This run uses the ASAP7 PDK with modified .lib files. The gates' delay, capacitance and power values were changed, so the results differ from those of the original ASAP7. The other PDK files (.lef, .gds, wire RC) are unchanged.

===== src/rtl/inst_fetch_unit.sv =====
// Instruction fetch front end: owns the PC, issues one-cycle-latency imem reads, and buffers words in a 2-entry queue.
// Latency: a request in cycle N is captured at the end of N+1, so inst_valid rises in N+2. A redirect costs 2 empty cycles.
// Backpressure: credit-based. At most 2 words are held or in flight, so the queue cannot overflow while inst_ready is low.
// Ports: clk/rst_n (async active-low); imem_req/imem_addr/imem_rdata go to instruction memory;
//        redirect_valid/redirect_pc carry a single-cycle flush and new target;
//        inst_valid/inst_ready/inst/inst_pc/opcode form the decode handshake.
module inst_fetch_unit #(
  parameter int              XLEN     = 32,
  parameter logic [XLEN-1:0] RESET_PC = '0
) (
  input  logic            clk,
  input  logic            rst_n,
  output logic            imem_req,
  output logic [XLEN-1:0] imem_addr,
  input  logic [XLEN-1:0] imem_rdata,
  input  logic            redirect_valid,
  input  logic [XLEN-1:0] redirect_pc,
  output logic            inst_valid,
  input  logic            inst_ready,
  output logic [XLEN-1:0] inst,
  output logic [XLEN-1:0] inst_pc,
  output logic [6:0]      opcode
);

  logic [XLEN-1:0] fetch_pc;
  logic            inflight;
  logic [XLEN-1:0] inflight_pc;
  logic            drop;
  logic [1:0]      count;

  // Entry 0 is always the head; a pop shifts entry 1 down.
  logic [XLEN-1:0] q_pc   [2];
  logic [XLEN-1:0] q_word [2];
  logic [XLEN-1:0] q_pc_nxt   [2];
  logic [XLEN-1:0] q_word_nxt [2];
  logic [1:0]      count_nxt;

  logic       pop;
  logic       enq;
  logic [2:0] pending;
  logic [1:0] base;

  assign inst_valid = (count != 2'd0);
  assign pop        = inst_valid && inst_ready;

  // Words held plus the one in flight, less the one leaving this cycle.
  // Issuing only while this is below 2 bounds the queue at 2 entries.
  assign pending   = {1'b0, count} + {2'b00, inflight} - {2'b00, pop};
  assign imem_req  = rst_n && !redirect_valid && (pending < 3'd2);
  assign imem_addr = fetch_pc;

  // A response landing in a redirect cycle belongs to the old path.
  assign enq = inflight && !drop && !redirect_valid;

  // Slot written by the enqueue after any pop has shifted the queue.
  assign base = count - {1'b0, pop};

  always_comb begin
    q_pc_nxt[0]   = q_pc[0];
    q_pc_nxt[1]   = q_pc[1];
    q_word_nxt[0] = q_word[0];
    q_word_nxt[1] = q_word[1];
    count_nxt     = base + {1'b0, enq};
    if (pop) begin
      q_pc_nxt[0]   = q_pc[1];
      q_word_nxt[0] = q_word[1];
    end
    if (enq) begin
      // The credit rule keeps base at 0 or 1 whenever enq is set.
      if (base[0]) begin
        q_pc_nxt[1]   = inflight_pc;
        q_word_nxt[1] = imem_rdata;
      end else begin
        q_pc_nxt[0]   = inflight_pc;
        q_word_nxt[0] = imem_rdata;
      end
    end
    if (redirect_valid) begin
      count_nxt = 2'd0;
    end
  end

  always_ff @(posedge clk or negedge rst_n) begin
    if (!rst_n) begin
      fetch_pc    <= RESET_PC;
      inflight    <= 1'b0;
      inflight_pc <= '0;
      drop        <= 1'b0;
      count       <= 2'd0;
      q_pc[0]     <= '0;
      q_pc[1]     <= '0;
      q_word[0]   <= '0;
      q_word[1]   <= '0;
    end else begin
      count     <= count_nxt;
      q_pc[0]   <= q_pc_nxt[0];
      q_pc[1]   <= q_pc_nxt[1];
      q_word[0] <= q_word_nxt[0];
      q_word[1] <= q_word_nxt[1];
      inflight  <= imem_req;
      if (imem_req) begin
        inflight_pc <= fetch_pc;
      end
      if (redirect_valid) begin
        // No request goes out during a redirect, so nothing from the old path
        // can still be in flight afterwards; drop is simply cleared here.
        drop     <= 1'b0;
        fetch_pc <= {redirect_pc[XLEN-1:2], 2'b00};
      end else if (imem_req) begin
        fetch_pc <= fetch_pc + XLEN'(4);
      end
    end
  end

  assign inst    = inst_valid ? q_word[0] : '0;
  assign inst_pc = inst_valid ? q_pc[0]   : '0;
  assign opcode  = inst[6:0];

endmodule


===== config.mk =====
export PLATFORM = asap7
export DESIGN_NAME = inst_fetch_unit
export DESIGN_NICKNAME = d
export VERILOG_FILES = /design/src/rtl/inst_fetch_unit.sv
export SDC_FILE = /design/constraint.sdc
export NUM_CORES = 1
export LEC_CHECK = 0
export BC_NLDM_LIB_FILES = /design/modified/asap7sc7p5t_AO_RVT_FF_nldm_211120.lib /design/modified/asap7sc7p5t_INVBUF_RVT_FF_nldm_220122.lib /design/modified/asap7sc7p5t_OA_RVT_FF_nldm_211120.lib /design/modified/asap7sc7p5t_SIMPLE_RVT_FF_nldm_211120.lib /design/modified/asap7sc7p5t_SEQ_RVT_FF_nldm_220123.lib
export BUFFER_PORTS_ARGS = -buffer_cell BUFx2_ASAP7_75t_R
export CORE_ASPECT_RATIO = 2
export CORE_UTILIZATION = 55
export CORNER = BC
export CTS_CLUSTER_SIZE = 24
export DETAILED_ROUTE_END_ITERATION = 16
export GPL_ROUTABILITY_DRIVEN = 1
export HOLD_SLACK_MARGIN = 12.0
export PLACE_DENSITY = 0.78
export SYNTH_ARGS = -nofsm -noshare
export SYNTH_HDL_FRONTEND = slang
export SYNTH_SLANG_ARGS = --single-unit

===== constraint.sdc =====
# times in ps, capacitances in fF
create_clock -name clk -period 340 [get_ports clk]
set_input_delay 34 -clock clk [delete_from_list [all_inputs] [get_ports clk]]
set_output_delay 34 -clock clk [all_outputs]
set_load 10 [all_outputs]

===== asap7_excerpts/config.mk =====
# Excerpt of asap7/config.mk
# The design's config.mk overrides what is set with ?=.
export DONT_USE_CELLS          = *x1p*_ASAP7* *xp*_ASAP7*
export DONT_USE_CELLS          += SDF* ICG*
export PLACE_DENSITY ?= 0.60
export MIN_ROUTING_LAYER       ?= M2
export MIN_CLK_ROUTING_LAYER   ?= M4
export MAX_ROUTING_LAYER       ?= M7

===== asap7_excerpts/tech.lef =====
# Excerpt of asap7/lef/asap7_tech_1x_201209.lef
LAYER M1
  TYPE ROUTING ;
  DIRECTION VERTICAL ;
  PITCH 0.036 ;
  WIDTH 0.018 ;
END M1
LAYER M2
  TYPE ROUTING ;
  DIRECTION HORIZONTAL ;
  WIDTH 0.018 ;
  PITCH 0.045 0.036 ;
END M2
LAYER M3
  TYPE ROUTING ;
  DIRECTION VERTICAL ;
  PITCH 0.036 ;
  WIDTH 0.018 ;
END M3
LAYER M4
  TYPE ROUTING ;
  DIRECTION HORIZONTAL ;
  PITCH 0.048 ;
  WIDTH 0.024 ;
END M4
LAYER M5
  TYPE ROUTING ;
  DIRECTION VERTICAL ;
  PITCH 0.048 ;
  WIDTH 0.024 ;
END M5
LAYER M6
  TYPE ROUTING ;
  DIRECTION HORIZONTAL ;
  PITCH 0.064 ;
  WIDTH 0.032 ;
END M6
LAYER M7
  TYPE ROUTING ;
  DIRECTION VERTICAL ;
  PITCH 0.064 ;
  WIDTH 0.032 ;
  TYPE ROUTING ;
  DIRECTION VERTICAL ;
END M7
# Excerpt of asap7/lef/asap7sc7p5t_28_R_1x_220121a.lef
SITE asap7sc7p5t
  CLASS CORE ;
  SIZE 0.054 BY 0.270 ;
END asap7sc7p5t

===== asap7_excerpts/setRC.tcl =====
# Excerpt of asap7/setRC.tcl
# Resistance in kohm and capacitance in fF, per um of wire. Final timing uses extracted values instead.
set_layer_rc -layer M2 -resistance 4.62311E-02 -capacitance 1.84542E-01
set_layer_rc -layer M3 -resistance 3.63251E-02 -capacitance 1.53955E-01
set_layer_rc -layer M4 -resistance 2.03083E-02 -capacitance 1.89434E-01
set_layer_rc -layer M5 -resistance 1.93005E-02 -capacitance 1.71593E-01
set_layer_rc -layer M6 -resistance 1.18619E-02 -capacitance 1.76146E-01
set_layer_rc -layer M7 -resistance 1.25311E-02 -capacitance 1.47030E-01
set_wire_rc -signal -resistance 3.23151E-02 -capacitance 1.73323E-01
set_wire_rc -clock -resistance 5.13971E-02 -capacitance 1.44549E-01

===== asap7_excerpts/modified/cells.lib =====
/* modified .lib: these are not the original PDK's values */
/* Excerpt of the modified library that the flow read. Cells: for some kinds of gate, the type with
   the most instances after synthesis of run 1. Some cells of the worst setup path after synthesis
   of run 1 are included. Some of that path's arcs have their delay table, with only the index
   points near the path's slews and loads. The other tables are samples, cut to their first index
   points. All files have the units and conditions of the first. Other cells, attributes and tables
   are omitted. */
/* /design/modified/asap7sc7p5t_AO_RVT_FF_nldm_211120.lib (modified) */
library (asap7sc7p5t_AO_RVT_FF_nldm_211120) {
  delay_model : table_lookup;
  capacitive_load_unit (1,ff);
  leakage_power_unit : "1pW";
  time_unit : "1ps";
  voltage_unit : "1V";
  input_threshold_pct_fall : 50;
  input_threshold_pct_rise : 50;
  nom_voltage : 0.77;
  output_threshold_pct_fall : 50;
  output_threshold_pct_rise : 50;
  slew_lower_threshold_pct_fall : 10;
  slew_lower_threshold_pct_rise : 10;
  slew_upper_threshold_pct_fall : 90;
  slew_upper_threshold_pct_rise : 90;
  lu_table_template (delay_template_7x7_x1) {
    variable_1 : input_net_transition;
    variable_2 : total_output_net_capacitance;
  }
  power_lut_template (power_template_7x7_x1) {
    variable_1 : input_transition_time;
    variable_2 : total_output_net_capacitance;
  }
  cell (AO21x1_ASAP7_75t_R) {
    area : 0.08748;
    leakage_power () {
      value : 65.6121;
    }
    pin (Y) {
      direction : output;
      function : "(A1 * A2) + (B)";
      timing () {
        related_pin : "A1";
        timing_sense : positive_unate;
        timing_type : combinational;
        cell_rise (delay_template_7x7_x1) {
          index_1 ("5, 10");
          index_2 ("0.72, 1.44");
          values ( \
            "11.9363, 14.1383", \
            "12.7862, 14.9918" \
          );
        }
      }
      internal_power () {
        related_pin : "B";
        when : "(!A1 * !A2)";
        rise_power (power_template_7x7_x1) {
          index_1 ("5, 10, 20");
          index_2 ("0.72, 1.44, 2.88");
          values ( \
            "0.180616, 0.189113, 0.196482", \
            "0.171944, 0.178936, 0.186563", \
            "0.166866, 0.173204, 0.181259" \
          );
        }
      }
    }
    pin (A1) {
      direction : input;
      capacitance : 0.675809;
      rise_capacitance : 0.675809;
      fall_capacitance : 0.666641;
    }
    pin (A2) {
      direction : input;
      capacitance : 0.691249;
      rise_capacitance : 0.691249;
      fall_capacitance : 0.691061;
    }
    pin (B) {
      direction : input;
      capacitance : 0.691565;
      rise_capacitance : 0.683232;
      fall_capacitance : 0.691565;
    }
  }
}
/* /design/modified/asap7sc7p5t_INVBUF_RVT_FF_nldm_220122.lib (modified) */
library (asap7sc7p5t_INVBUF_RVT_FF_nldm_211120) {
  lu_table_template (delay_template_7x7_x1) {
    variable_1 : input_net_transition;
    variable_2 : total_output_net_capacitance;
  }
  cell (BUFx2_ASAP7_75t_R) {
    area : 0.0729;
    leakage_power () {
      value : 47.8382;
    }
    pin (Y) {
      direction : output;
      function : "A";
      timing () {
        related_pin : "A";
        timing_sense : positive_unate;
        timing_type : combinational;
        cell_rise (delay_template_7x7_x1) {
          index_1 ("40, 80, 160");
          index_2 ("2.88, 5.76, 11.52, 23.04");
          values ( \
            "22.2566, 26.1991, 33.7173, 48.3748", \
            "26.9774, 31.012, 38.4746, 53.2212", \
            "33.0221, 37.2549, 44.7117, 59.3607" \
          );
        }
      }
    }
    pin (A) {
      direction : input;
      capacitance : 0.559731;
      rise_capacitance : 0.559731;
      fall_capacitance : 0.559405;
    }
  }
  cell (BUFx6f_ASAP7_75t_R) {
    area : 0.1458;
    pin (Y) {
      direction : output;
      function : "A";
      timing () {
        related_pin : "A";
        timing_sense : positive_unate;
        timing_type : combinational;
        cell_fall (delay_template_7x7_x1) {
          index_1 ("10, 20");
          index_2 ("5.76, 11.52");
          values ( \
            "14.3847, 17.0352", \
            "17.3613, 19.9632" \
          );
        }
      }
    }
    pin (A) {
      direction : input;
      capacitance : 1.29317;
      rise_capacitance : 1.29317;
      fall_capacitance : 1.28973;
    }
  }
  cell (INVx1_ASAP7_75t_R) {
    area : 0.04374;
    leakage_power () {
      value : 34.8993;
    }
    pin (Y) {
      direction : output;
      function : "!A";
    }
    pin (A) {
      direction : input;
      capacitance : 0.717902;
      rise_capacitance : 0.717862;
      fall_capacitance : 0.717902;
    }
  }
  cell (INVx5_ASAP7_75t_R) {
    area : 0.10206;
    pin (Y) {
      direction : output;
      function : "!A";
      timing () {
        related_pin : "A";
        timing_sense : negative_unate;
        timing_type : combinational;
        cell_rise (delay_template_7x7_x1) {
          index_1 ("10, 20");
          index_2 ("11.52, 23.04");
          values ( \
            "18.4709, 28.8588", \
            "23.9961, 34.6423" \
          );
        }
      }
    }
    pin (A) {
      direction : input;
      capacitance : 3.38984;
      rise_capacitance : 3.38984;
      fall_capacitance : 3.38324;
    }
  }
}
/* /design/modified/asap7sc7p5t_OA_RVT_FF_nldm_211120.lib (modified) */
library (asap7sc7p5t_OA_RVT_FF_nldm_211120) {
  lu_table_template (delay_template_7x7_x1) {
    variable_1 : input_net_transition;
    variable_2 : total_output_net_capacitance;
  }
  cell (OA211x2_ASAP7_75t_R) {
    area : 0.11664;
    leakage_power () {
      value : 83.5012;
    }
    pin (Y) {
      direction : output;
      function : "(A1 * B * C) + (A2 * B * C)";
      timing () {
        related_pin : "A1";
        timing_sense : positive_unate;
        timing_type : combinational;
        cell_rise (delay_template_7x7_x1) {
          index_1 ("5, 10");
          index_2 ("1.44, 2.88");
          values ( \
            "25.3603, 29.139", \
            "27.2201, 30.8734" \
          );
        }
      }
    }
    pin (A1) {
      direction : input;
      capacitance : 0.735986;
      rise_capacitance : 0.729829;
      fall_capacitance : 0.735986;
    }
    pin (A2) {
      direction : input;
      capacitance : 0.77577;
      rise_capacitance : 0.775291;
      fall_capacitance : 0.77577;
    }
    pin (B) {
      direction : input;
      capacitance : 0.594343;
      rise_capacitance : 0.594343;
      fall_capacitance : 0.585196;
    }
    pin (C) {
      direction : input;
      capacitance : 0.608275;
      rise_capacitance : 0.608275;
      fall_capacitance : 0.597233;
    }
  }
}
/* /design/modified/asap7sc7p5t_SIMPLE_RVT_FF_nldm_211120.lib (modified) */
library (asap7sc7p5t_SIMPLE_RVT_FF_nldm_250407) {
  lu_table_template (delay_template_7x7) {
    variable_1 : input_net_transition;
    variable_2 : total_output_net_capacitance;
  }
  power_lut_template (power_template_7x7) {
    variable_1 : input_transition_time;
    variable_2 : total_output_net_capacitance;
  }
  cell (AND2x2_ASAP7_75t_R) {
    area : 0.08748;
    cell_leakage_power : 58.4893;
    leakage_power () {
      value : 58.4893;
    }
    pin (Y) {
      direction : output;
      function : "(A * B)";
      timing () {
        related_pin : "B";
        timing_sense : positive_unate;
        timing_type : combinational;
        cell_rise (delay_template_7x7) {
          index_1 ("10, 20, 40");
          index_2 ("5.76, 11.52");
          values ( \
            "40.4257, 54.4528", \
            "45.1796, 59.187", \
            "51.5996, 65.8254" \
          );
        }
      }
    }
    pin (A) {
      direction : input;
      capacitance : 0.565527;
      rise_capacitance : 0.565527;
      fall_capacitance : 0.554236;
    }
    pin (B) {
      direction : input;
      capacitance : 0.577011;
      rise_capacitance : 0.576139;
      fall_capacitance : 0.577011;
    }
  }
  cell (AND2x4_ASAP7_75t_R) {
    area : 0.1458;
    pin (Y) {
      direction : output;
      function : "(A * B)";
      timing () {
        related_pin : "B";
        timing_sense : positive_unate;
        timing_type : combinational;
        cell_fall (delay_template_7x7) {
          index_1 ("20, 40, 80, 160");
          index_2 ("2.88, 5.76");
          values ( \
            "32.188, 36.1119", \
            "40.4383, 44.5764", \
            "52.0831, 56.5419", \
            "68.8732, 73.8051" \
          );
        }
      }
    }
    pin (A) {
      direction : input;
      capacitance : 1.12829;
      rise_capacitance : 1.12829;
      fall_capacitance : 1.10568;
    }
    pin (B) {
      direction : input;
      capacitance : 1.0873;
      rise_capacitance : 1.08537;
      fall_capacitance : 1.0873;
    }
  }
  cell (NAND2x1_ASAP7_75t_R) {
    area : 0.08748;
    cell_leakage_power : 54.7671;
    leakage_power () {
      value : 54.7671;
    }
    pin (Y) {
      direction : output;
      function : "(!A) + (!B)";
      timing () {
        related_pin : "A";
        timing_sense : negative_unate;
        timing_type : combinational;
        cell_rise (delay_template_7x7) {
          index_1 ("5, 10");
          index_2 ("0.72, 1.44, 2.88");
          values ( \
            "7.75494, 9.7572, 13.6493", \
            "9.39398, 11.4082, 15.3268" \
          );
        }
      }
      internal_power () {
        related_pin : "B";
        rise_power (power_template_7x7) {
          index_1 ("5, 10, 20");
          index_2 ("0.72, 1.44, 2.88");
          values ( \
            "0.344459, 0.376605, 0.406018", \
            "0.314167, 0.342057, 0.374497", \
            "0.303458, 0.320143, 0.342527" \
          );
        }
      }
    }
    pin (A) {
      direction : input;
      capacitance : 1.2732;
      rise_capacitance : 1.2732;
      fall_capacitance : 1.23347;
    }
    pin (B) {
      direction : input;
      capacitance : 1.27505;
      rise_capacitance : 1.27315;
      fall_capacitance : 1.27505;
    }
  }
  cell (NOR2x1_ASAP7_75t_R) {
    area : 0.08748;
    cell_leakage_power : 48.6253;
    leakage_power () {
      value : 48.6253;
    }
    pin (Y) {
      direction : output;
      function : "(!A * !B)";
      timing () {
        related_pin : "A";
        timing_sense : negative_unate;
        timing_type : combinational;
        cell_rise (delay_template_7x7) {
          index_1 ("5, 10");
          index_2 ("0.72, 1.44");
          values ( \
            "7.89409, 10.0919", \
            "9.31204, 11.58" \
          );
        }
      }
    }
    pin (A) {
      direction : input;
      capacitance : 1.12212;
      rise_capacitance : 1.08433;
      fall_capacitance : 1.12212;
    }
    pin (B) {
      direction : input;
      capacitance : 1.13732;
      rise_capacitance : 1.13732;
      fall_capacitance : 1.1353;
    }
  }
  cell (OR3x1_ASAP7_75t_R) {
    area : 0.08748;
    cell_leakage_power : 44.4121;
    leakage_power () {
      value : 44.4121;
    }
    pin (Y) {
      direction : output;
      function : "(A) + (B) + (C)";
      timing () {
        related_pin : "A";
        timing_sense : positive_unate;
        timing_type : combinational;
        cell_rise (delay_template_7x7) {
          index_1 ("5, 10");
          index_2 ("0.72, 1.44, 2.88");
          values ( \
            "9.48625, 11.4628, 15.1675", \
            "10.8226, 12.8016, 16.5135" \
          );
        }
      }
    }
    pin (A) {
      direction : input;
      capacitance : 0.679843;
      rise_capacitance : 0.679843;
      fall_capacitance : 0.678566;
    }
    pin (B) {
      direction : input;
      capacitance : 0.637714;
      rise_capacitance : 0.625518;
      fall_capacitance : 0.637714;
    }
    pin (C) {
      direction : input;
      capacitance : 0.672119;
      rise_capacitance : 0.65849;
      fall_capacitance : 0.672119;
    }
  }
  cell (TIEHIx1_ASAP7_75t_R) {
    area : 0.04374;
    cell_leakage_power : 0.882143;
    leakage_power () {
      value : 0.882143;
    }
    pin (H) {
      direction : output;
      function : "1";
    }
  }
  cell (XNOR2x2_ASAP7_75t_R) {
    area : 0.16038;
    cell_leakage_power : 121.948;
    leakage_power () {
      value : 121.948;
    }
    pin (Y) {
      direction : output;
      function : "(A * B) + (!A * !B)";
      timing () {
        related_pin : "A";
        timing_sense : non_unate;
        timing_type : combinational;
        cell_rise (delay_template_7x7) {
          index_1 ("5, 10");
          index_2 ("1.44, 2.88");
          values ( \
            "21.5647, 23.9228", \
            "22.7663, 25.13" \
          );
        }
      }
    }
    pin (A) {
      direction : input;
      capacitance : 1.47185;
      rise_capacitance : 1.46313;
      fall_capacitance : 1.47185;
    }
    pin (B) {
      direction : input;
      capacitance : 1.3795;
      rise_capacitance : 1.3795;
      fall_capacitance : 1.24878;
    }
  }
}
/* /design/modified/asap7sc7p5t_SEQ_RVT_FF_nldm_220123.lib (modified) */
library (asap7sc7p5t_SEQ_RVT_FF_nldm_220123) {
  lu_table_template (delay_template_7x7) {
    variable_1 : input_net_transition;
    variable_2 : total_output_net_capacitance;
  }
  power_lut_template (passive_power_template_7x1) {
    variable_1 : input_transition_time;
  }
  cell (DFFASRHQNx1_ASAP7_75t_R) {
    area : 0.37908;
    leakage_power () {
      value : 120.123;
    }
    pin (QN) {
      direction : output;
      function : "IQN";
      timing () {
        related_pin : "CLK";
        timing_sense : non_unate;
        timing_type : rising_edge;
        cell_fall (delay_template_7x7) {
          index_1 ("5, 10");
          index_2 ("1.44, 2.88, 5.76, 11.52");
          values ( \
            "48.1244, 55.6404, 67.104, 85.5916", \
            "49.9537, 57.4705, 68.9306, 87.4175" \
          );
        }
      }
    }
    pin (CLK) {
      direction : input;
      capacitance : 0.593719;
      rise_capacitance : 0.593719;
      fall_capacitance : 0.59349;
      internal_power () {
        when : "(!D * !RESETN * !SETN * !QN)";
        rise_power (passive_power_template_7x1) {
          index_1 ("5, 10");
          values ( \
            "0.444885, 0.438448" \
          );
        }
      }
    }
    pin (D) {
      direction : input;
      capacitance : 0.735646;
      rise_capacitance : 0.735646;
      fall_capacitance : 0.732203;
    }
    pin (RESETN) {
      direction : input;
      capacitance : 0.947433;
      rise_capacitance : 0.947433;
      fall_capacitance : 0.944358;
    }
    pin (SETN) {
      direction : input;
      capacitance : 1.37406;
      rise_capacitance : 1.37129;
      fall_capacitance : 1.37406;
    }
    ff (IQN,IQNN) {
      clear : "!SETN";
      clocked_on : "CLK";
      next_state : "!D";
      preset : "!RESETN";
    }
  }
}

The following results are with the modified .lib, not the original.
== The excerpt's cells in the synthesized netlist of run 1 ==
Cells by type
  DFFASRHQNx1: number 188, total area 71.267 um^2
  INVx1: number 128, total area 5.599 um^2
  AO21x1: number 118, total area 10.323 um^2
  NAND2x1: number 98, total area 8.573 um^2
  NOR2x1: number 68, total area 5.949 um^2
  OA211x2: number 65, total area 7.582 um^2
  AND2x2: number 56, total area 4.899 um^2
  BUFx2: number 54, total area 3.937 um^2
  OR3x1: number 45, total area 3.937 um^2
  BUFx6f: number 14, total area 2.041 um^2
  XNOR2x2: number 13, total area 2.085 um^2
  AND2x4: number 2, total area 0.292 um^2
  INVx5: number 1, total area 0.102 um^2
  TIEHIx1: number 1, total area 0.044 um^2
  other types (21): number 143, total area 15.542 um^2
  all cells: number 994, total area 142.170 um^2

== Cell delays on the worst setup path before layout of run 1 ==
No wires, ideal clock.
Launch
  path kind: register to output
  launch clock arrival: 0.0 ps
Arc by arc
  DFFASRHQNx1: pins CLK->QN, edges rise->fall, slew at the input 0.0 ps, output load 5.14 fF, arc delay 62.8 ps
  AND2x4: pins B->Y, edges fall->fall, slew at the input 44.7 ps, output load 1.29 fF, arc delay 39.5 ps
  BUFx6f: pins A->Y, edges fall->fall, slew at the input 11.6 ps, output load 9.01 fF, arc delay 16.3 ps
  INVx5: pins A->Y, edges fall->rise, slew at the input 10.7 ps, output load 13.19 fF, arc delay 20.3 ps
  AND2x2: pins B->Y, edges rise->rise, slew at the input 30.8 ps, output load 10.56 fF, arc delay 60.4 ps
  BUFx2: pins A->Y, edges rise->rise, slew at the input 62.3 ps, output load 10.00 fF, arc delay 34.4 ps
End of the path
  arrival time: 233.8 ps
  required time: 306.0 ps
  slack: 72.2 ps

The following results are with the modified .lib, not the original.
==> results_dict.tcl, run 1 <==
set metrics [dict create \
    grt_pass1_vias 10110 \
    post-route-util_pct 71.94 \
    io_buffers 168 \
    routabilityCongestion 0.5457 \
    cp.arrival_ps 292 \
    pre_cts_ws_ps 61.63 \
    synth_area_leader_cell "DFFASRHQNx1" \
    cts.sinks 188 \
    clock_skew_ps 5.195 \
    end_kind "primary output" \
    wl_um 3027 \
    power_density_mw_per_mm2 22280 \
    synth_comb_area_leader "simple AND/OR/NAND/NOR gates" \
    via_per_inst 6.474 \
    dr.pass1.iters 4 \
    h-tree-depth 4 \
    synthArstFlopShare_pct 100.0 \
    path_cells "AND2x4, BUFx6f, NOR2x1, BUFx2" \
    whs_ps 6.251 \
    synth_area_leaders "DFFASRHQNx1 50%, AO21x1 7.3%, NAND2x1 6.0%" \
    fin_setup_tns_ps 0 \
    seq_area_frac_synth_pct 50.13 \
    grt_busiest_layer "M3" \
    slowest_delay_ps 66 \
    setup_slack_ps 13.95 \
    post-route-drc-count 0 \
    instances_no_fill 1652 \
    wire_per_inst_um 1.832 \
    drive_above_1_share_pct 40.24 \
    m3_usage_pct 24.59 \
    finalSetupViolCount 0 \
    p_total_mw 4.073 \
    peakVddDrop_uv 8694 \
    maxCapViolCount 0 \
    grt_util_m4_pct 3.353 \
    io_pins 173 \
    hold_path.class "in -> async" \
    synth_adder_area_share_pct 0 \
    clock-root-buffer "BUFx8" \
    timing_max_transition_violations_final 0 \
    period_minus_slack_ps 326.0 \
    fmax_mhz 3067 \
    ys_ff_latch 188 \
    worstPathRequired_ps 306 \
    dpl.hpwl_um 1967 \
    hold_viol 0 \
    die_area_um2 330.7 \
    fin_nets 1543 \
    die_w_um 13.37 \
    groute.usage.overall_pct 11.42 \
    setup.worst_path.class "reg -> out" \
    synth_top_area_share_pct 50.13 \
    cts_tree "built" \
    vias 10695 \
    cpMaxStageDelayCell "DFFASRHQNx1" \
    post_dp_cell_area_um2 163.4 \
    run_status "finished clean" \
    synthFlopType "DFFASRHQNx1" \
    design_area_um2 182.8 \
    start_util_pct 55.94 \
    synthXorXnorAreaFrac_pct 1.579 \
    worst-path-buf-inv 2 \
    ant_nets 0 \
    core_um2 254.1 \
    crit_family "simple AND/OR/NAND/NOR gates" \
    syn_area_um2 142.2 \
    relSlewSlack_pct 25.55 \
    rows 83 \
    reg2reg_slack_ps 56 \
    finalCritPeriodShare_pct 95.90 \
    max-clock-path-buffers 2 \
    rsz0062_at_grt "no" \
    yosysMostFrequentCell "DFFASRHQNx1" \
    syn_area_per_cell_um2 0.1430 \
    syn-instance-count 994 \
    dp.cells 1463 \
    p_leak_nw 59.18 \
    antenna_cells 0 \
    die_y_um 24.74 \
    synth_compound_area_share_pct 19.16 \
    grt_max_degree 100 \
    grtUsagem2_pct 24.21 \
    yosys-top-cells-count "188 x DFFASRHQNx1, 128 x INVx1, 118 x AO21x1" \
    synth.distinct_cells 35 \
    overflow 0 \
    cp-start-kind "register" \
    cts_buffers 17 \
    ys_warn_count 1 \
    worstPathMaxFanout 62 \
    yosys.area_share.simple_pct 20.04 \
    clk_pin_slew_worst_paths_ps 11 \
    grt_pass1_wl_um 4939 \
    drt-initial-drc-count 203 \
    clk_latency_ps 60 \
    syn_to_final_growth_pct 28.60 \
    max_slew.worst_pin.slew_ps 238.2 \
]
flip-flops by register name, summed over array words and instances (netlist names):
name	count
inflight_pc	30
imem_addr	30
inflight	1
count	2
q_pc	61
q_word	64
final timing paths:
| check | endpoint | cells after the start | startpoint |
|---|---|---|---|
| max | inst_pc[5] | 4 | count[0]$_DFF_PN0_ |
| min | inflight$_DFF_PN0_ | 3 | rst_n |
| max reg2reg | imem_addr[24]$_DFFE_PN0P_ | 6 | count[0]$_DFF_PN0_ |
| min reg2reg | q_pc[25]$_DFFE_PN0P_ | 2 | inflight_pc[25]$_DFFE_PN0P_ |
| max in group asynchronous | inflight_pc[5]$_DFFE_PN0P_ | 3 | rst_n |
| min in group clk | imem_addr[12]$_DFFE_PN0P_ | 4 | redirect_pc[12] |
power breakdown:
group	switching, mW	internal [mW]
Clock	0.367	0.980
Combinational	0.554	0.642
Sequential	0.151	1.38
cell families after synthesis:
| family | Yosys count |
|---|---|
| AOI/OAI and AO/OA | 267 |
| other | 2 |
| buffers and inverters | 209 |
| and+or+nand+nor | 314 |
| DFF | 188 |
| xor gates and xnor gates | 14 |
placed cells by master (no fill, tap or decap), types with 20 or more instances in the layout:
master,Yosys,final
AND2x2,56,56
AO21x1,118,118
BUFx16f,0,21
BUFx2,54,323
BUFx3,8,20
DFFASRHQNx1,188,188
INVx1,128,128
NAND2x1,98,98
NOR2x1,68,68
OA211x2,65,65
OA21x2,63,63
OR3x1,45,45
OR4x1,22,22
TIEHIx1,1,188
metal layers:
metal	vias up	wire length, µm	part of all wire, %
M7	-	0	0
M6	0	0	0
M5	0	105	3.5
M4	95	324	11
M3	710	1608	53
M2	5875	988	33
M1	4015	-	-
worst register-to-register path: stages, from the launching register on:
cell	delay (ps)
DFFASRHQNx1	66
OA211x2	41
AO21x2	23
AND2x6	54
AND3x1	52
AO221x1	16
BUFx2	13
area by class of cell:
class	count	area [µm²]
tie cells	190	8.311
inverters	129	5.701
clock inverters	3	0.2187
multi-input cells	595	58.13
repair buffers	354	26.86
fillers	1287	71.30
flip-flops and latches	188	71.27
well taps	166	4.841
clock buffers	27	7.509
timing repair:
item / 4_1_cts / 5_1_grt
resized for setup: 0 / 1
endpoints found under the hold margin: 163 / 0
setup buffers: 0 / 3
endpoints found under the setup margin: 0 / 1
hold buffers: 156 / 0
(Power assumes the default switching activity.)
==> run 2: changes to the inputs <==
--- a/config.mk
+++ b/config.mk
@@ -5,16 +5,18 @@
 export SDC_FILE = /design/constraint.sdc
 export NUM_CORES = 1
 export LEC_CHECK = 0
+export ABC_AREA = 1
 export BC_NLDM_LIB_FILES = /design/modified/asap7sc7p5t_AO_RVT_FF_nldm_211120.lib /design/modified/asap7sc7p5t_INVBUF_RVT_FF_nldm_220122.lib /design/modified/asap7sc7p5t_OA_RVT_FF_nldm_211120.lib /design/modified/asap7sc7p5t_SIMPLE_RVT_FF_nldm_211120.lib /design/modified/asap7sc7p5t_SEQ_RVT_FF_nldm_220123.lib
 export BUFFER_PORTS_ARGS = -buffer_cell BUFx2_ASAP7_75t_R
 export CORE_ASPECT_RATIO = 2
+export CORE_MARGIN = 1.5
 export CORE_UTILIZATION = 55
 export CORNER = BC
 export CTS_CLUSTER_SIZE = 24
 export DETAILED_ROUTE_END_ITERATION = 16
 export GPL_ROUTABILITY_DRIVEN = 1
 export HOLD_SLACK_MARGIN = 12.0
-export PLACE_DENSITY = 0.78
+export PLACE_DENSITY = 0.77
 export SYNTH_ARGS = -nofsm -noshare
 export SYNTH_HDL_FRONTEND = slang
 export SYNTH_SLANG_ARGS = --single-unit
The following results are with the modified .lib, not the original.
==> run 2 against run 1 <==
Core utilization shrank 1.1 points; routed wire length grew 13%; clock skew grew 2.9 ps; non-clock buffer count grew 23; sequential share of layout area shrank 3.5 points; power grew 6.5%; die area grew 22%; sequential power grew 14%; final area grew 9.9%; synthesized cell count grew 7.9%; critical endpoint is now inst_pc[9].
==> results_dict.tcl, run 2 <==
set metrics [dict create \
    wl_um 3412 \
    synthArstFlopShare_pct 100.0 \
    largestRegisters "q_word x64, q_pc x61" \
    finalCritPeriodShare_pct 93.90 \
    setup.worst_path.class "reg -> out" \
    rsz0062_at_grt "no" \
    dpl.hpwl_um 2364 \
    drive_above_1_share_pct 29.40 \
    r2r_start "count[0]$_DFF_PN0_" \
    maxCapViolCount 0 \
    synth.distinct_cells 29 \
    cp.arrival_ps 285 \
    synth_area_leaders "DFFASRHQNx1 45%, NOR2x1 14%, AOI211x1 7.1%" \
    synth_area_leader_cell "DFFASRHQNx1" \
    io_pins 173 \
    wire_per_inst_um 1.949 \
    final_cell_mix "346 x BUFx2, 245 x NOR2x1, 188 x DFFASRHQNx1, 188 x TIEHIx1, 110 x AO21x1" \
    antenna_cells 0 \
    die_w_um 14.96 \
    worstPathRequired_ps 306 \
    synthFlopType "DFFASRHQNx1" \
    grt_max_degree 91 \
    clock-root-buffer "BUFx8" \
    post-route-drc-count 0 \
    clock_skew_ps 8.104 \
    ant_nets 0 \
    fmax_mhz 3132 \
    syn_area_per_cell_um2 0.1466 \
    rows 88 \
    run_status "finished clean" \
    clk_pin_slew_worst_paths_ps 12 \
    largest_register_ffs 64 \
    syn-instance-count 1073 \
    grt_pass1_wl_um 5528 \
    seq_area_frac_synth_pct 45.31 \
    groute.usage.overall_pct 10.41 \
    vias 11301 \
    cts_tree "built" \
    min_from "imem_rdata[28]" \
    syn_area_um2 157.3 \
    power_density_mw_per_mm2 21580 \
    max_slew.worst_pin.slew_ps 286.3 \
    grt_pass1_vias 10941 \
    fin_nets 1630 \
    fin_setup_tns_ps 0 \
    start_util_pct 55.47 \
    reg2reg_depth 10 \
    holdPathEnd "q_word[60]$_DFFE_PN0P_" \
    overflow 0 \
    h-tree-depth 4 \
    end_kind "primary output" \
    max-clock-path-buffers 2 \
    ys_ff_latch 188 \
    reg2reg_slack_ps 54 \
    cp-start-kind "register" \
    timing_max_transition_violations_final 0 \
    top_register "q_word" \
    drt-initial-drc-count 194 \
    yosys-top-cells-count "246 x NOR2x1, 188 x DFFASRHQNx1, 110 x AO21x1" \
    peakVddDrop_uv 8414 \
    routabilityCongestion 0.5605 \
    via_per_inst 6.454 \
    yosysMostFrequentCell "NOR2x1" \
    die_area_um2 402.6 \
    syn_to_final_growth_pct 27.75 \
    instances_no_fill 1751 \
    reg2reg_to "q_word[24]$_DFFE_PN0P_" \
    clk_latency_ps 60 \
    synth_top_area_share_pct 45.31 \
    finalSetupViolCount 0 \
    dp.cells 1538 \
    io_buffers 168 \
    core_um2 283.6 \
    holdPathStages 5 \
    p_total_mw 4.336 \
    ys_warn_count 1 \
    relSlewSlack_pct 10.52 \
    cts_buffers 17 \
    cts.sinks 188 \
    hold_path.class "in -> reg" \
    worstPathMaxFanout 47 \
    final_common_cell "BUFx2" \
    hold_viol 0 \
    die_y_um 26.91 \
    dr.pass1.iters 4 \
    period_minus_slack_ps 319.3 \
    p_leak_nw 66.19 \
]
run 2: repair_timing:
action,in CTS,in global routing
endpoints found under the hold margin,114,1
setup buffers,0,2
endpoints found under the setup margin,0,2
gates resized for setup,0,0
hold buffers,178,1
run 2: routing by layer:
layer | track usage [%] | wire length (µm) | part of all wire [%] | vias up
M5 | 2.519 | 86 | 2.5 | 0
M7 | 0 | 0 | 0 | -
M6 | 0 | 0 | 0 | 0
M1 | - | - | - | 4278
M3 | 23.14 | 1846 | 54 | 636
M4 | 3.207 | 302 | 8.9 | 75
M2 | 21.64 | 1177 | 34 | 6312
run 2: per-stage QoR:
step / utilization (%) / area [µm²] / worst slack [ps] / hold slack (ps)
after floorplan: - / 165.5 / 13.88 / 13.88
after global placement: 63.16 / 179.1 / 64.76 / 40.51
after detailed placement: 63.16 / 179.1 / 62.63 / 40.40
after CTS: 70.76 / 200.6 / 14.37 / 12.05
after global routing: 70.87 / 200.9 / 26.27 / 12.50
final: 70.87 / 200.9 / 20.74 / 12.67
run 2: logic make-up after synthesis:
kind of cell,synth area share [%]
AOI/OAI and AO/OA,26.04
xor gates and xnor gates,1.529
buffers and inverters,6.999
DFF,45.31
other,0.05562
and+or+nand+nor,20.07
run 2: where the power goes:
group	switching (mW)	internal, mW	total (mW)	leakage [nW]
Combinational	0.618	0.607	1.22	47.7
Clock	0.402	0.958	1.36	4.62
Sequential	0.269	1.48	1.75	13.8
Total	1.29	3.05	4.34	66.2
run 2: area by class of cell:
type	instances	area [µm²]
sequential	188	71.27
multi-input combinational	712	75.33
clock inverter	8	1.400
inverter	76	3.572
clock buffer	24	7.159
fill	1458	82.61
timing repair buffer	377	28.77
tap	176	5.132
tie	190	8.311
run 2: how the worst max path moves through the flow:
| stage | start | end | slack [ps] | cells past startpoint |
|---|---|---|---|---|
| finish | count[1]$_DFF_PN0_ | inst_pc[9] | 21 | 5 |
| global route | count[0]$_DFF_PN0_ | imem_req | 26 | 9 |
| CTS | count[0]$_DFF_PN0_ | inst_pc[1] | 14 | 5 |
| detailed placement | count[0]$_DFF_PN0_ | inflight_pc[7]$_DFFE_PN0P_ | 63 | 8 |
| global placement | count[0]$_DFF_PN0_ | inflight_pc[7]$_DFFE_PN0P_ | 65 | 8 |
| floorplan | count[0]$_DFF_PN0_ | inst_pc[1] | 14 | 6 |
run 2: worst max-delay path: stages (launching register included):
cell and delay, ps:
DFFASRHQNx1 61, NAND2x1 33, INVx3 15, BUFx6f 21, NOR2x1 20, BUFx2 29
==> run 3: changes to the inputs <==
--- a/config.mk
+++ b/config.mk
@@ -16,6 +16,7 @@
 export DETAILED_ROUTE_END_ITERATION = 16
 export GPL_ROUTABILITY_DRIVEN = 1
 export HOLD_SLACK_MARGIN = 12.0
+export MAX_ROUTING_LAYER = M5
 export PLACE_DENSITY = 0.77
 export SYNTH_ARGS = -nofsm -noshare
 export SYNTH_HDL_FRONTEND = slang
The following results are with the modified .lib, not the original.
==> run 3 against run 2 <==
Sequential cell count is the same; final area down 0.47%; power down 3.9%; fmax grew 3.1%; core utilization down 0.33 points; largest cell class unchanged; largest power group unchanged.
==> results_dict.tcl, run 3 (synthesized netlist as in run 2, its figures left out) <==
set metrics [dict create \
    peakVddDrop_uv 8870 \
    io_pins 173 \
    post_dp_cell_area_um2 179.2 \
    setup.worst_path.class "reg -> out" \
    wl_um 3387 \
    period_minus_slack_ps 309.6 \
    grt_pass1_wl_um 5517 \
    start_util_pct 55.47 \
    grt_pass1_vias 10947 \
    hold_viol 0 \
    final_cell_mix "355 x BUFx2, 245 x NOR2x1, 188 x DFFASRHQNx1, 188 x TIEHIx1, 110 x AO21x1" \
    holdPathEnd "q_word[38]$_DFFE_PN0P_" \
    cts_buffers 17 \
    clk_latency_ps 60 \
    dr.pass1.iters 4 \
    vias 11305 \
    max_slew.worst_pin.slew_ps 190.7 \
    hold_path.class "in -> reg" \
    holdPathStages 5 \
    cp.arrival_ps 276 \
    critPathLaunch "count[0]$_DFF_PN0_" \
    finalCritPeriodShare_pct 91.07 \
    finalSetupViolCount 0 \
    p_leak_nw 65.83 \
    drt-initial-drc-count 206 \
    max-clock-path-buffers 2 \
    die_area_um2 402.6 \
    largestRegisters "q_word x64, q_pc x61" \
    die_y_um 26.91 \
    top_register "q_word" \
    io_buffers 168 \
    design_area_um2 200.0 \
    timing_max_transition_violations_final 0 \
    worstPathMaxFanout 5 \
    ant_nets 0 \
    run_status "finished clean" \
    cp-start-kind "register" \
    r2r_start "count[0]$_DFF_PN0_" \
    worstPathRequired_ps 306 \
    antenna_cells 0 \
    p_total_mw 4.166 \
    drive_above_1_share_pct 29.84 \
    end_kind "primary output" \
    groute.usage.overall_pct 13.57 \
    h-tree-depth 4 \
    reg2reg_slack_ps 56 \
    reg2reg_to "q_word[7]$_DFFE_PN0P_" \
    rsz0062_at_grt "no" \
    post-route-drc-count 0 \
    maxCapViolCount 0 \
    die_w_um 14.96 \
    fmax_mhz 3230 \
    dpl.hpwl_um 2391 \
    power_density_mw_per_mm2 20830 \
    syn_to_final_growth_pct 27.15 \
    reg2reg_depth 9 \
    routabilityCongestion 0.6085 \
    via_per_inst 6.420 \
    grt_max_degree 91 \
    rows 88 \
    clock_skew_ps 6.821 \
    clk_pin_slew_worst_paths_ps 11 \
    relSlewSlack_pct 40.40 \
    core_um2 283.6 \
    clock-root-buffer "BUFx8" \
    final_common_cell "BUFx2" \
    fin_setup_tns_ps 0 \
    cts.sinks 188 \
    cts_tree "built" \
    overflow 0 \
    min_from "imem_rdata[6]" \
    wire_per_inst_um 1.923 \
    largest_register_ffs 64 \
    fin_nets 1640 \
]
## run 3: routing by layer
layer / GRT usage [%] / wire, µm / vias to the layer above
M1: - / - / 4298
M2: 21.62 / 1137 / 6272
M3: 23.14 / 1842 / 648
M4: 2.955 / 305 / 87
M5: 2.765 / 101 / 0
M6: - / 0 / 0
M7: - / 0 / -
## run 3: power by group
group          internal (mW)  switching, mW
Combinational          0.608          0.617
Sequential              1.48          0.271
Clock                  0.808          0.380
Total                   2.90           1.27
## run 3: worst max-delay path by stage
| stage | to | slack, ps |
|---|---|---|
| 3_3_place_gp | imem_addr[20]$_DFFE_PN0P_ | 66 |
| 4_1_cts | inst_pc[0] | 5 |
| 6_report | imem_req | 30 |
| 2_1_floorplan | inst_pc[1] | 14 |
| 5_1_grt | imem_req | 21 |
| 3_5_place_dp | imem_addr[20]$_DFFE_PN0P_ | 64 |
## run 3: what timing repair did
action                                  4_1_cts  5_1_grt
hold buffers                                188        0
resized for setup                             0        0
endpoints found under the setup margin        0       21
setup buffers                                 0        3
hold endpoints to repair                    114        0
## run 3: worst max-delay path: stages (launching register included)
cell	delay, ps
DFFASRHQNx1	61
BUFx3	23
INVx6	10
AOI21x1	9
NOR2x1	19
AOI21x1	25
NAND2x1	26
NOR2x2	12
BUFx2	30
## run 3: area by class of cell
type,instances,area [µm²]
clock buffer,23,6.094
clock inverter,9,0.7727
fill,1449,83.56
inverter,76,3.572
multi-input combinational,712,75.33
sequential,188,71.27
tap,176,5.132
tie,190,8.311
timing repair buffer,387,29.51
## run 3: stage by stage
stage / setup slack [ps] / hold slack (ps) / instances / util (%)
3_3_place_gp: 65.63 / 40.43 / 1538 / 63.18
4_1_cts: 5.005 / 12.01 / 1758 / 70.44
3_5_place_dp: 63.84 / 40.81 / 1538 / 63.18
2_1_floorplan: 13.88 / 13.88 / 1261 / -
6_report: 30.38 / 14.21 / 1761 / 70.53
5_1_grt: 20.57 / 12.45 / 1761 / 70.53
